===== src/rtl/fade_combiner.sv =====
// Collects M per-path samples of one channel, sums them into a complex fading
// coefficient and queues {channel, sum} in a small output FIFO.
module fade_combiner #(
    parameter int M     = 8,
    parameter int N     = 32,
    parameter int WIN   = 12,
    parameter int WOUT  = 16,
    parameter int DEPTH = 4
) (
    input  logic                    clk,
    input  logic                    reset,
    input  logic                    dv_in,
    input  logic [$clog2(N)-1:0]    chan_in,
    input  logic signed [WIN-1:0]   path_real,
    input  logic signed [WIN-1:0]   path_imag,
    output logic                    out_valid,
    input  logic                    out_ready,
    output logic [$clog2(N)-1:0]    out_chan,
    output logic signed [WOUT-1:0]  Zc_real,
    output logic signed [WOUT-1:0]  Zc_imag,
    output logic                    err_seq,
    output logic                    err_ovf,
    output logic                    dbg_state
);
    localparam int CW = $clog2(N);
    localparam int BW = $clog2(M);
    localparam int AW = $clog2(DEPTH);

    typedef enum logic {IDLE = 1'b0, ACCUM = 1'b1} state_t;

    state_t                 state, state_nx;
    logic [BW-1:0]          bcnt, bcnt_nx;
    logic [CW-1:0]          cur_chan, chan_nx;
    logic signed [WOUT-1:0] acc_r, acc_i, acc_r_nx, acc_i_nx;
    logic signed [WOUT-1:0] ext_r, ext_i, sum_r, sum_i;
    logic                   push, seq_hit;

    logic [CW-1:0]          mem_chan [DEPTH];
    logic signed [WOUT-1:0] mem_r [DEPTH];
    logic signed [WOUT-1:0] mem_i [DEPTH];
    logic [AW-1:0]          wr_ptr, rd_ptr;
    logic [AW:0]            count;
    logic                   pop, push_ok;

    assign ext_r = {{(WOUT-WIN){path_real[WIN-1]}}, path_real};
    assign ext_i = {{(WOUT-WIN){path_imag[WIN-1]}}, path_imag};
    assign sum_r = acc_r + ext_r;
    assign sum_i = acc_i + ext_i;
    assign dbg_state = (state == ACCUM);

    always_comb begin
        state_nx = state;
        bcnt_nx  = bcnt;
        chan_nx  = cur_chan;
        acc_r_nx = acc_r;
        acc_i_nx = acc_i;
        push     = 1'b0;
        seq_hit  = 1'b0;
        if (dv_in) begin
            case (state)
                IDLE: begin
                    state_nx = ACCUM;
                    acc_r_nx = ext_r;
                    acc_i_nx = ext_i;
                    chan_nx  = chan_in;
                    bcnt_nx  = BW'(1);
                end
                ACCUM: begin
                    if (chan_in == cur_chan) begin
                        if (bcnt == BW'(M-1)) begin
                            push     = 1'b1;
                            state_nx = IDLE;
                            bcnt_nx  = '0;
                            acc_r_nx = '0;
                            acc_i_nx = '0;
                        end else begin
                            acc_r_nx = sum_r;
                            acc_i_nx = sum_i;
                            bcnt_nx  = bcnt + 1'b1;
                        end
                    end else begin
                        // A channel switch restarts accumulation on the new beat
                        seq_hit  = 1'b1;
                        acc_r_nx = ext_r;
                        acc_i_nx = ext_i;
                        chan_nx  = chan_in;
                        bcnt_nx  = BW'(1);
                    end
                end
                default: state_nx = IDLE;
            endcase
        end
    end

    // Handshake: the head entry transfers on any rising edge where
    // out_valid && out_ready; head fields hold while out_valid && !out_ready.
    assign out_valid = (count != '0);
    assign pop       = out_valid && out_ready;
    assign push_ok   = push && ((count < (AW+1)'(DEPTH)) || pop);
    assign out_chan  = out_valid ? mem_chan[rd_ptr] : '0;
    assign Zc_real   = out_valid ? mem_r[rd_ptr] : '0;
    assign Zc_imag   = out_valid ? mem_i[rd_ptr] : '0;

    always_ff @(posedge clk) begin
        if (!reset) begin
            state    <= IDLE;
            bcnt     <= '0;
            cur_chan <= '0;
            acc_r    <= '0;
            acc_i    <= '0;
            wr_ptr   <= '0;
            rd_ptr   <= '0;
            count    <= '0;
            err_seq  <= 1'b0;
            err_ovf  <= 1'b0;
        end else begin
            state    <= state_nx;
            bcnt     <= bcnt_nx;
            cur_chan <= chan_nx;
            acc_r    <= acc_r_nx;
            acc_i    <= acc_i_nx;
            if (seq_hit)
                err_seq <= 1'b1;
            if (push && !push_ok)
                err_ovf <= 1'b1;
            if (push_ok)
                wr_ptr <= wr_ptr + 1'b1;
            if (pop)
                rd_ptr <= rd_ptr + 1'b1;
            case ({push_ok, pop})
                2'b10:   count <= count + 1'b1;
                2'b01:   count <= count - 1'b1;
                default: count <= count;
            endcase
        end
    end

    // At full with a pop, wr_ptr equals rd_ptr: the old head leaves on this edge.
    always_ff @(posedge clk) begin
        if (push_ok) begin
            mem_chan[wr_ptr] <= cur_chan;
            mem_r[wr_ptr]    <= sum_r;
            mem_i[wr_ptr]    <= sum_i;
        end
    end
endmodule


===== config.mk =====
export PLATFORM = asap7
export DESIGN_NAME = fade_combiner
export DESIGN_NICKNAME = d
export VERILOG_FILES = /design/src/rtl/fade_combiner.sv
export SDC_FILE = /design/constraint.sdc
export NUM_CORES = 1
export LEC_CHECK = 0
export BUFFER_PORTS_ARGS = -buffer_cell BUFx2_ASAP7_75t_R
export CELL_PAD_IN_SITES_DETAIL_PLACEMENT = 0
export CELL_PAD_IN_SITES_GLOBAL_PLACEMENT = 1
export CORE_ASPECT_RATIO = 1.25
export CORE_MARGIN = 1
export CORE_UTILIZATION = 54
export CORNER = WC
export CTS_BUF_LIST = BUFx8_ASAP7_75t_R
export DETAILED_ROUTE_END_ITERATION = 10
export GPL_ROUTABILITY_DRIVEN = 0
export GPL_TIMING_DRIVEN = 0
export PLACE_DENSITY_LB_ADDON = 0.1
export SLEW_MARGIN = 20
export SYNTH_ARGS = -nofsm -noshare
export SYNTH_HDL_FRONTEND = slang
export SYNTH_SLANG_ARGS = --single-unit

===== constraint.sdc =====
# times in ps, capacitances in fF
create_clock -name clk -period 1290 [get_ports clk]
set_clock_uncertainty 10 [all_clocks]
set_input_delay 258 -clock clk [delete_from_list [all_inputs] [get_ports clk]]
set_output_delay 258 -clock clk [all_outputs]
set_load 2 [all_outputs]

* Yosys cells after proc, flatten, opt, wreduce, memory -nomap -nowiden
Memories as Yosys holds them, arrays and structs flattened. A register that Yosys moved wholly into a read port is not among the register bits. Cells that the tools add are included.
Word-level totals: register bits after elaboration 50, bits in writable memories 148, output and inout bits 41, logic and storage cells 68, memories 3
Operators by class: add/subtract/negate cells 7, $lt $le $gt $ge 1, eq/ne operators 5, muxes and demuxes 33, bitwise gates (word level) 1, reductions and logical operators 8
Memories:
- mem_i | depth 4, bits a word 16, read ports 1, clocked after Yosys merged registers in 1, wr ports 1, RTL line 40 | logic signed [WOUT-1:0] mem_i [DEPTH];
- mem_r | depth 4, bits a word 16, read ports 1, clocked after Yosys merged registers in 1, wr ports 1, RTL line 39 | logic signed [WOUT-1:0] mem_r [DEPTH];
- mem_chan | depth 4, bits a word 5, read ports 1, clocked after Yosys merged registers in 1, wr ports 1, RTL line 38 | logic [CW-1:0] mem_chan [DEPTH];
Operators by type and width (count):
- 16-bit 2-to-1 mux | 6
- 16-bit case mux with 2 select lines | 2
- 16-bit by 12-bit adder with 16-bit output | 2
- 2-bit 2-to-1 mux | 6
- 3-bit case mux with 2 select lines | 2
- 1-bit 2-to-1 mux | 11
- 5-bit 2-to-1 mux | 2
- 5-bit case mux with 2 select lines | 1
- 3-bit by 1-bit adder with 3-bit output (second input constant) | 2
- 3-bit 2-to-1 mux | 2
- 5-bit == test | 1
- 2-bit by 1-bit adder with 2-bit output (second input constant) | 2
- 3-bit == test (second input constant) | 1
- 1-bit logical AND | 3
- 3-bit < comparator (second input constant) | 1
- 3-bit nonzero test | 1
- 3-bit by 1-bit subtractor with 3-bit output (second input constant) | 1
- 2-bit by 1-bit == test with 1-bit output (second input constant) | 1
- 2-bit == test (second input constant) | 1
- 2-bit inequality test (second input constant) | 1
- 1-bit case mux with 2 select lines | 1
- 2-bit AND reduction | 1
- 2-bit nonzero test | 1
- 1-bit zero test | 1
- other kinds (2) | 2

* Longest topological paths before layout
Gate-level depths: netlist of run 1.
word-level depth 8, mapped depth 11

* Least setup slack after synthesis of run 1
OpenSTA, ideal clock, no wires.
path type input-to-reg, from in path_real[0], to reg acc_r[8], library setup time 27.6 ps, arrival 661.8 ps, path slack 590.6 ps, cell stages on the path 10, buffers on the path 1, cell sequence AND2x2 -> FAx1 -> INVx1 -> MAJx2 -> AO221x1 -> AO32x1 -> XOR2x2 -> AO221x1 -> OA211x2 -> BUFx2
Between the ends: cells in the longest elaborated chain, start to end 4
Ends and longest elaborated chain:
- start: declaration | RTL line 14 | input logic signed [WIN-1:0] path_real,
- 16-bit by 12-bit adder with 16-bit output | RTL line 47 | assign sum_r = acc_r + ext_r;
- 16-bit 2-to-1 mux | RTL line 70 | if (bcnt == BW'(M-1)) begin
- 16-bit 2-to-1 mux | RTL line 69 | if (chan_in == cur_chan) begin
- 16-bit case mux with 2 select lines | RTL line 60 | case (state)
- end signal: assignment | RTL line 120 | acc_r <= acc_r_nx;
- end: declaration | RTL line 34 | logic signed [WOUT-1:0] acc_r, acc_i, acc_r_nx, acc_i_nx;
No other way between the ends. A chain may end at the register's enable or synchronous reset.

* Worst setup path in the final report of run 1
from reg count[2], to out Zc_imag[10]
Between the ends: cells in the longest elaborated chain, start to end 2
Ends and longest elaborated chain:
- start: declaration | RTL line 42 | logic [AW:0] count;
- start signal: assignment | RTL line 131 | 2'b10: count <= count + 1'b1;
- start signal: assignment | RTL line 132 | 2'b01: count <= count - 1'b1;
- start signal: assignment | RTL line 133 | default: count <= count;
- 3-bit nonzero test | RTL line 97 | assign out_valid = (count != '0);
- 16-bit 2-to-1 mux | RTL line 102 | assign Zc_imag = out_valid ? mem_i[rd_ptr] : '0;
- end: declaration | RTL line 20 | output logic signed [WOUT-1:0] Zc_imag,
No other way between the ends.

==> results.tsv, run 1 <==
metric	value	unit
status	finished clean	
Slew @ Worst Pin	129.0	ps
Net count, final	1471	
peak supply drop	0.0009148	V
async set or reset register ratio after synthesis	0	%
Synth area leaders	DFFHQNx1, OA21x2, NAND2x1	
drt initial violations	238	
clk buf depth	2	
Ys Warns	1	
Critical Path Fanout Max	10	
max_cap viols	0	
IO Count	74	
PwrDens	1937	nW/um^2
Most used DFF post-synth	DFFHQNx1	
sequential-to-total area share from yosys stat	34.61	%
Tot GR Track Use	11.96	%
final hold slack	87.15	ps
DRT Pass-1 Iters	3	
DP HPWL	2.885	mm
fin worst setup slack	533.5	ps
H-tree depth	4	
total gr overflow	0	
setup_tns	0	ps
IO Port Bufs	72	
M4 routed WL	273	microns
vias	12020	
vias per cell	7.542	
Syn Std Cell Area	168.5	sq um
DRT antenna net count	0	
clock latency on the worst-skew pair	96	ps
crit path kind	reg2out	
arrival time worst endpoint	488	ps
share of the synthesized area in the top cell type	34.61	%
Yosys reg bits	200	
Chip Width	17.80	microns
crit end category	output pin	
syn avg cell area	0.1253	sq um
pin count of the biggest net entering global routing	18	
cell count after synthesis	1345	
cells resized by post-CTS repair	0	
number of global-route vias before repair	10750	
Worst-path clk slew	30	ps
worst slack, placed	522.0	ps
Starting Density	54.97	%
Tmin final	756.5	ps
Critical Path Source Type	flop	
unrepaired setup endpoints after global routing	false	
crit share post-route	58.64	%
WL per Instance	2.416	microns
DRC	0	
share of post-route cells with drive strength above 1	47.90	%
Routed WL	3.849	mm
Hold Path Class	reg2reg	
first-pass GRT wire length	5.839	mm
Fin. Hold Viols	0	
Post-CTS Setup Bufs	0	
Die Ht	21.75	microns
wire length on M3	1.969	mm
Site Rows	72	
post-synth top area cell	DFFHQNx1	
max-slew violations	0	
CORE AREA	306.5	sq um
die area	387.1	sq um
Antenna diodes	0	
Non-Filler Instances	1593	
Area growth syn-to-layout	8.455	%
CP Data Required Time	1022	ps
worst relative slew slack	59.70	%
# hold bufs at CTS	0	
final-report setup violation count	0	
Syn Nets	1380	
Cell variety after synth	40	
Placed Instances	1561	
Root Driver	BUFx8	
WL M2	1.542	mm
Fmax	1322	MHz
Leakage	2510	nW
CTS sink count	200	
CTS tree	done	
total CTS buffers	17	
flip-flops by register name, indices dropped and copies added, names as in the netlist, named ones only:
name,count
mem_i,64
mem_r,64
mem_chan,20
acc_i,16
acc_r,16
cur_chan,5
bcnt,3
count,3
rd_ptr,2
wr_ptr,2
dbg_state,1
err_ovf,1
err_seq,1
layout by cell type, fill, tap and decap left out, types with 14 or more instances in the layout:
cell	n
DFFHQNx1	200
XOR2x2	20
OA21x2	203
OR4x1	14
NAND2x1	209
AND2x2	52
INVx1	143
OA211x2	103
XNOR2x2	44
BUFx8	18
BUFx2	148
AND3x1	30
AO22x1	20
AOI21x1	16
OR3x1	25
AO21x1	28
OR2x2	53
cell type report:
class	count	area [sq um]
plain buffers	100	8.894
inverters	142	6.211
clock inverters	14	1.648
multi-input cells	903	95.06
repair buffers	72	5.249
fillers	1706	123.8
clock buffers	18	3.149
flip-flops and latches	200	58.32
well taps	144	4.199
stage by stage:
stage	area, sq um	utilization (%)	power (mW)
final	182.7	59.61	0.3539
after global routing	182.7	59.61	0.3637
after CTS	182.7	59.61	0.3547
after detailed placement	177.9	58.05	0.2643
after global placement	177.9	58.05	0.2640
after floorplan	168.5	-	0.2371
routing by layer:
metal,up-vias,GRT usage (%),part of all wire (%)
M1,4697,-,-
M2,6698,27.74,40
M3,553,25.56,51
M4,67,2.183,7.1
M5,0,2.314,1.6
M6,0,0,0
M7,-,0,0
cell families after synthesis:
family / after synthesis / synth area share, %
AO/OA/AOI/OAI: 412 / 27.11
adder cells (fa/ha/maj): 9 / 0.7875
flip-flops: 200 / 34.61
AND/OR/NAND/NOR: 415 / 22.12
XOR/XNOR: 67 / 6.404
buffers and inverters: 242 / 8.965
worst paths after layout:
kind / start / endpoint / slack (ps) / depth (start not counted)
worst max-delay path: count[2]$_SDFFE_PN0P_ / Zc_imag[10] / 534 / 5
worst min register to register: mem_i[3][10]$_DFFE_PP_ / mem_i[3][10]$_DFFE_PP_ / 87 / 3
worst max register to register: acc_r[0]$_SDFFE_PN0P_ / acc_r[8]$_SDFFE_PN0P_ / 694 / 11
worst min-delay path: mem_i[3][10]$_DFFE_PP_ / mem_i[3][10]$_DFFE_PP_ / 87 / 3
cell usage after synthesis, types with 7 or more instances:
cell / n
AND3x1: 30
AO221x1: 11
XOR2x2: 20
DFFHQNx1: 200
OA211x2: 103
AND2x2: 52
AO32x1: 11
INVx1: 142
AO22x1: 20
NAND2x1: 209
OR2x2: 53
NOR2x1: 13
AND4x1: 8
AO21x1: 28
OR3x1: 25
OAI21x1: 8
MAJx2: 7
BUFx2: 76
OA21x2: 203
BUFx3: 8
XNOR2x2: 44
BUFx6f: 12
AOI21x1: 16
OR4x1: 14
report_power, final:
part	internal [mW]	total, mW	switching [mW]
Clock	0.0414	0.0951	0.0536
Combinational	0.0546	0.107	0.0507
Sequential	0.148	0.152	0.00287
Total	0.244	0.354	0.107
worst max-delay path, cell delays in order (launching register included):
cell and delay (ps):
DFFHQNx1 112, NAND3x1 63, BUFx2 68, BUFx2 68
OA21x2 46, BUFx2 32
Power figures use the tool's default switching activity.
==> inputs of run 2 (changes only) <==
ABC_AREA = 1   (was default)
CORE_UTILIZATION = 46   (was 54)
clock period = 640 ps   (was 1290 ps; I/O delays follow)
==> run 2 against run 1 <==
Critical path depth up 2; wire length up 1.9%; synthesized cell count is 1.1% lower; largest power group unchanged.
==> results.tsv, run 2 <==
metric	value	unit	change
crit share post-route	96.10	%	
GR Util M4	2.022	%	was 2.183%
clock power share	24.6	%	was 26.9%
Root Driver	BUFx8		unchanged
Worst path slowest cell	DFFHQNx1		unchanged
Area growth syn-to-layout	8.416	%	was 8.455%
Switching Share	36.17	%	was 30.29%
WL per Instance	2.466	microns	was 2.416 microns
IO Port Bufs	71		was 72
vias per cell	7.324		was 7.542
Tmin final	615.0	ps	
H-tree depth	4		unchanged
sequential fraction of design power	39.2	%	was 42.8%
Ys Warns	1		unchanged
xor and xnor area share after synthesis	6.040	%	was 6.404%
clock latency on the worst-skew pair	97	ps	was 96 ps
CTS tree	done		unchanged
Antenna diodes	0		unchanged
main combinational cell family by area after synthesis	compound AO/OA/AOI/OAI gates		unchanged
Routed WL	3.924	mm	was 3.849 mm
Die Ht	23.49	microns	was 21.75 microns
grt M3 use	23.94	%	was 25.56%
total gr overflow	0		unchanged
internal power	0.4946	mW	was 0.2442 mW
Psw	0.2816	mW	was 0.1072 mW
M2 usage	24.03	%	was 27.74%
wire length on M3	2.106	mm	was 1.969 mm
Adder-Cell Fraction of Synth Area	0.7035	%	was 0.7875%
DRT antenna net count	0		unchanged
max-slew violations	0		unchanged
Site Rows	79		was 72
post-synth top area cell	DFFHQNx1		unchanged
compound-gate portion of the synthesized area	35.78	%	was 27.11%
busiest grt layer	M2		unchanged
die area	450.8	sq um	was 387.1 sq um
CP Depth	7		was 5
Syn Std Cell Area	169.9	sq um	was 168.5 sq um
syn avg cell area	0.1278	sq um	was 0.1253 sq um
PwrDens	4225	nW/um^2	was 1937 nW/um^2
CTS sink count	200		unchanged
number of global-route vias before repair	10820		was 10750
crit end category	output pin		unchanged
max_cap viols	0		unchanged
DRC	0		unchanged
Fin. Hold Viols	0		unchanged
Tot GR Track Use	10.79	%	was 11.96%
final-report setup violation count	0		unchanged
first-pass GRT wire length	5.993	mm	was 5.839 mm
status	finished clean		unchanged
sequential-to-total area share from yosys stat	34.32	%	was 34.61%
share of post-route cells with drive strength above 1	22.54	%	was 47.90%
Hold EP	acc_i[3]$_SDFFE_PN0P_		was mem_i[3][10]$_DFFE_PP_
cell with the most instances after synthesis	AO21x1		was NAND2x1
pin count of the biggest net entering global routing	17		was 18
CP Cell Sequence	INVx1, BUFx2, BUFx2, AO21x1, AO21x1, AOI21x1, BUFx2		was NAND3x1, BUFx2, BUFx2, OA21x2, BUFx2
crit path kind	reg2out		unchanged
final hold slack	60.03	ps	was 87.15 ps
Logic pwr share	36.1	%	was 30.3%
Fmax	1626	MHz	
clk buf depth	2		unchanged
cell count after synthesis	1330		was 1345
Hold Path Depth	3		unchanged
worst hold start	path_imag[3]		was mem_i[3][10]$_DFFE_PP_
CP max stage delay	90	ps	was 112 ps
total CTS buffers	17		unchanged
Syn Nets	1365		was 1380
Most common cell on crit path	BUFx2		unchanged
async set or reset register ratio after synthesis	0	%	unchanged
RR Startpoint	cur_chan[2]$_SDFFE_PN0P_		was acc_r[0]$_SDFFE_PN0P_
arrival time worst endpoint	477	ps	was 488 ps
cell family with most CP delay	buffers and inverters		unchanged
DP HPWL	3.106	mm	was 2.885 mm
Starting Density	46.54	%	was 54.97%
peak supply drop	0.001430	V	was 0.0009148 V
Cell variety after synth	33		was 40
Critical Path Source Type	flop		unchanged
Yosys reg bits	200		unchanged
biggest regs	mem_i (64), mem_r (64), mem_chan (20)		unchanged
worst relative slew slack	56.74	%	was 59.70%
Worst R2R Path Depth	10		was 11
M4 routed WL	223	microns	was 273 microns
Leakage	2363	nW	was 2510 nW
setup_tns	0	ps	unchanged
Chip Width	19.19	microns	was 17.80 microns
share of the synthesized area in the top cell type	34.32	%	was 34.61%
Most used DFF post-synth	DFFHQNx1		unchanged
simple-gate share of the synthesized area	15.55	%	was 22.12%
Worst Path Buf+Inv	4		was 3
WL M2	1.533	mm	was 1.542 mm
reg2reg end	mem_i[0][8]$_DFFE_PP_		was acc_r[8]$_SDFFE_PN0P_
Slew @ Worst Pin	138.4	ps	was 129.0 ps
worst reg2reg setup slack	71	ps	was 694 ps
vias	11650		was 12020
unrepaired setup endpoints after global routing	false		unchanged
synth cell count leaders	AO21x1, DFFHQNx1, OAI21x1		was NAND2x1, OA21x2, DFFHQNx1
Critical Path Fanout Max	10		unchanged
Worst-path clk slew	30	ps	about the same
Net count, final	1456		was 1471
drt initial violations	214		was 238
IO Count	74		unchanged
most common cell after layout, fill and taps aside	AO21x1		was NAND2x1
CP Data Required Time	502	ps	was 1022 ps
Synth area leaders	DFFHQNx1, AO21x1, OAI21x1		was DFFHQNx1, OA21x2, NAND2x1
CORE AREA	365.1	sq um	was 306.5 sq um
DRT Pass-1 Iters	3		unchanged
most frequent cells in the layout	AO21x1, DFFHQNx1, OAI21x1		was NAND2x1, OA21x2, DFFHQNx1
Hold Path Class	in2reg		was reg2reg
## run 2: changes by cell type in the layout (fill, tap and decap cells not counted), moves of 24 or more
cell,change
AO21x1,+229
OA21x2,-190
OAI21x1,+141
AOI21x1,+115
OA211x2,-96
NOR2x1,+62
NAND2x1,-61
OR2x2,-51
INVx1,-42
AND2x2,-35
XNOR2x2,-24
XOR2x2,+24
## run 2: worst max path at each step
stage,start,end,slack (ps)
detailed placement,dv_in,mem_i[0][8]$_DFFE_PP_,0.9
global route,count[1]$_SDFFE_PN0P_,Zc_imag[0],6
CTS,count[0]$_SDFFE_PN0P_,Zc_imag[0],4
finish,flop,Zc_real[7],25
floorplan,path_imag[0],mem_i[3][10]$_DFFE_PP_,116
global placement,dv_in,mem_i[0][8]$_DFFE_PP_,2
## run 2: layout make-up
class	count	area (sq um)
fillers	2009	180.9
multi-input cells	934	98.71
flip-flops and latches	200	58.32
plain buffers	97	8.661
repair buffers	72	5.249
well taps	158	4.607
inverters	99	4.359
clock buffers	21	3.674
clock inverters	10	0.6707
## run 2: timing repair
action | in CTS | in global routing
hold buffers | 0 | 0
resized for setup | 5 | 0
setup buffers | 0 | 1
endpoints found under the setup margin | 20 | 20
## run 2: power by group through the flow
stage,logic (mW),clock network (mW),registers (mW)
detailed placement,0.282,0,0.316
global route,0.297,0.203,0.306
CTS,0.284,0.194,0.306
global placement,0.281,0,0.316
floorplan,0.195,0,0.315
finish,0.281,0.192,0.305
## run 2: worst register-to-register path, stage by stage (launching register included)
cell      delay (ps)
DFFHQNx1          80
BUFx4f            43
XOR2x2            49
NAND3x2           33
NOR3x2            56
NAND3x2           64
NOR2x2            58
NAND2x2           49
BUFx6f            49
NOR2x1            32
AOI21x1           22
## run 2: cells by family (layout without fill, tap and decap cells)
group | count (synthesis) | after routing
compound gates | 580 | 580
xor+xnor | 64 | 64
fa+ha+maj | 8 | 8
buf+inv | 196 | 299
flops | 200 | 200
simple gates | 282 | 282
## run 2: stage by stage
stage	setup WS (ps)	cells	util (%)	cell area [sq um]	power [mW]
6_report	24.98	1591	50.46	184.2	0.7785
5_1_grt	6.322	1591	50.46	184.2	0.8054
4_1_cts	3.538	1590	50.44	184.2	0.7844
3_5_place_dp	0.9004	1559	49.22	179.7	0.5985
3_3_place_gp	2.011	1559	49.22	179.7	0.5976
2_1_floorplan	116.1	1330	-	169.9	0.5108
## run 2: per-layer routing
layer | up-vias | part of all wire, %
M3 | 444 | 54
M7 | - | 0
M5 | 0 | 1.5
M2 | 6525 | 39
M6 | 0 | 0
M1 | 4629 | -
M4 | 54 | 5.7
==> inputs of run 3 (changes only) <==
CORE_UTILIZATION = 30   (was 46)
==> run 3 against run 2 <==
Register-to-register slack got worse by 9 ps; via count rose by 0.78%; critical path depth did not move; clock-buffer cell count fell by 4; final area rose by 0.79%; core utilization fell by 17 points; sequential share of layout area fell by 0.25 points; hold slack got worse by 2.1 ps; largest power group unchanged; highest routed layer unchanged.
==> results.tsv, run 3 (synthesis gave the netlist of run 2 again) <==
metric	value	unit	change
status	finished clean		unchanged
vias per cell	7.209		was 7.324
arrival time worst endpoint	472	ps	was 477 ps
final hold slack	57.95	ps	was 60.03 ps
# fillers	2858		was 2009
Area growth syn-to-layout	9.274	%	was 8.416%
Net count, final	1456		unchanged
worst slack, placed	-15.68	ps	was 0.9004 ps
biggest regs	mem_i (64), mem_r (64), mem_chan (20)		unchanged
DP HPWL	3.607	mm	was 3.106 mm
Tmin final	610.3	ps	was 615.0 ps
Placed Instances	1597		was 1559
share of post-route cells with drive strength above 1	22.82	%	was 22.54%
Routed WL	4.647	mm	was 3.924 mm
WL M2	1.935	mm	was 1.533 mm
clk buf depth	2		unchanged
drt initial violations	138		was 214
Antenna diodes	0		unchanged
fin worst setup slack	29.67	ps	was 24.98 ps
crit share post-route	95.36	%	was 96.10%
final-report setup violation count	0		unchanged
Critical Path Source Type	flop		unchanged
Power Total	0.7870	mW	was 0.7785 mW
Root Driver	BUFx8		unchanged
peak supply drop	0.001902	V	was 0.001430 V
Slew @ Worst Pin	127.8	ps	was 138.4 ps
die area	666.3	sq um	was 450.8 sq um
crit path kind	reg2out		unchanged
CP endpoint	Zc_real[6]		was Zc_real[7]
Critical Path Fanout Max	10		unchanged
max-slew violations	0		unchanged
WL per Instance	2.853	microns	was 2.466 microns
CORE AREA	561.5	sq um	was 365.1 sq um
total CTS buffers	17		unchanged
CTS tree	done		unchanged
crit end category	output pin		unchanged
Site Rows	98		was 79
RR Startpoint	cur_chan[2]$_SDFFE_PN0P_		unchanged
Fin. Hold Viols	0		unchanged
PwrDens	4238	nW/um^2	was 4225 nW/um^2
Sequential cell area	58.32	sq um	unchanged
number of global-route vias before repair	11020		was 10820
vias	11740		was 11650
worst reg2reg setup slack	62	ps	was 71 ps
Worst-path clk slew	32	ps	was 30 ps
Worst R2R Path Depth	10		unchanged
multi-input logic area	98.71	sq um	unchanged
Starting Density	30.26	%	was 46.54%
reg2reg end	mem_r[3][5]$_DFFE_PP_		was mem_i[0][8]$_DFFE_PP_
CP Data Required Time	502	ps	about the same
wire length on M3	2.494	mm	was 2.106 mm
Tot GR Track Use	8.542	%	was 10.79%
IO Port Bufs	71		unchanged
DRT Pass-1 Iters	4		was 3
final core occ	33.07	%	was 50.46%
Fmax	1638	MHz	was 1626 MHz
pin count of the biggest net entering global routing	18		was 17
DP Area	180.8	sq um	was 179.7 sq um
Non-Filler Instances	1629		was 1591
worst relative slew slack	60.06	%	was 56.74%
unrepaired setup endpoints after global routing	false		unchanged
CTS sink count	200		unchanged
most frequent cells in the layout	AO21x1, DFFHQNx1, OAI21x1		unchanged
IO Count	74		unchanged
clock latency on the worst-skew pair	98	ps	was 97 ps
total gr overflow	0		unchanged
max_cap viols	0		unchanged
most common cell after layout, fill and taps aside	AO21x1		unchanged
first-pass GRT wire length	6.780	mm	was 5.993 mm
Die Ht	28.61	microns	was 23.49 microns
Leakage	2365	nW	was 2363 nW
Hold Path Class	in2reg		unchanged
Chip Width	23.29	microns	was 19.19 microns
worst hold start	path_imag[3]		unchanged
H-tree depth	4		unchanged
DRT antenna net count	0		unchanged
M4 routed WL	156	microns	was 223 microns
setup_tns	0	ps	unchanged
final instance area	185.7	sq um	was 184.2 sq um
DRC	0		unchanged
==> run 3: worst max-delay path: stages (launching register included) <==
cell and delay (ps):
DFFHQNx1 89, INVx1 22, BUFx2 51, BUFx2 62, AO21x1 43, AO21x1 35, AOI21x1 24, BUFx2 42
==> run 3: worst min path at each step <==
stage / endpoint / slack [ps] / cells after the start
floorplan: mem_i[3][5]$_DFFE_PP_ / 63 / 1
global placement: mem_r[3][4]$_DFFE_PP_ / 65 / 1
detailed placement: mem_r[3][9]$_DFFE_PP_ / 65 / 1
CTS: acc_i[3]$_SDFFE_PN0P_ / 53 / 3
global route: acc_i[3]$_SDFFE_PN0P_ / 52 / 3
finish: acc_i[3]$_SDFFE_PN0P_ / 58 / 3
==> run 3: layout make-up <==
class / count / share of cell area [%]
plain buffers: 97 / 4.695
clock buffers: 17 / 1.602
clock inverters: 14 / 0.8872
inverters: 99 / 2.355
multi-input cells: 934 / 53.15
flip-flops and latches: 200 / 31.40
well taps: 196 / 3.078
repair buffers: 72 / 2.826
==> run 3: routing by layer <==
layer | GRT usage, % | part of all wire [%] | up-vias
M7 | 0 | 0 | -
M6 | 0 | 0 | 0
M5 | 1.530 | 1.3 | 0
M4 | 1.314 | 3.4 | 49
M3 | 18.83 | 54 | 329
M2 | 19.44 | 42 | 6735
M1 | - | - | 4630
==> run 3: timing repair <==
action                     4_1_cts  5_1_grt
setup endpoints to repair       20       10
resized for setup                5        4
hold buffers                     0        0
setup buffers                    1        0
gates cloned                     0        0
==> run 3: power breakdown <==
part | total (mW) | switching (mW) | internal (mW)
Combinational | 0.290 | 0.182 | 0.106
Sequential | 0.305 | 0.00581 | 0.298
Clock | 0.193 | 0.113 | 0.0794
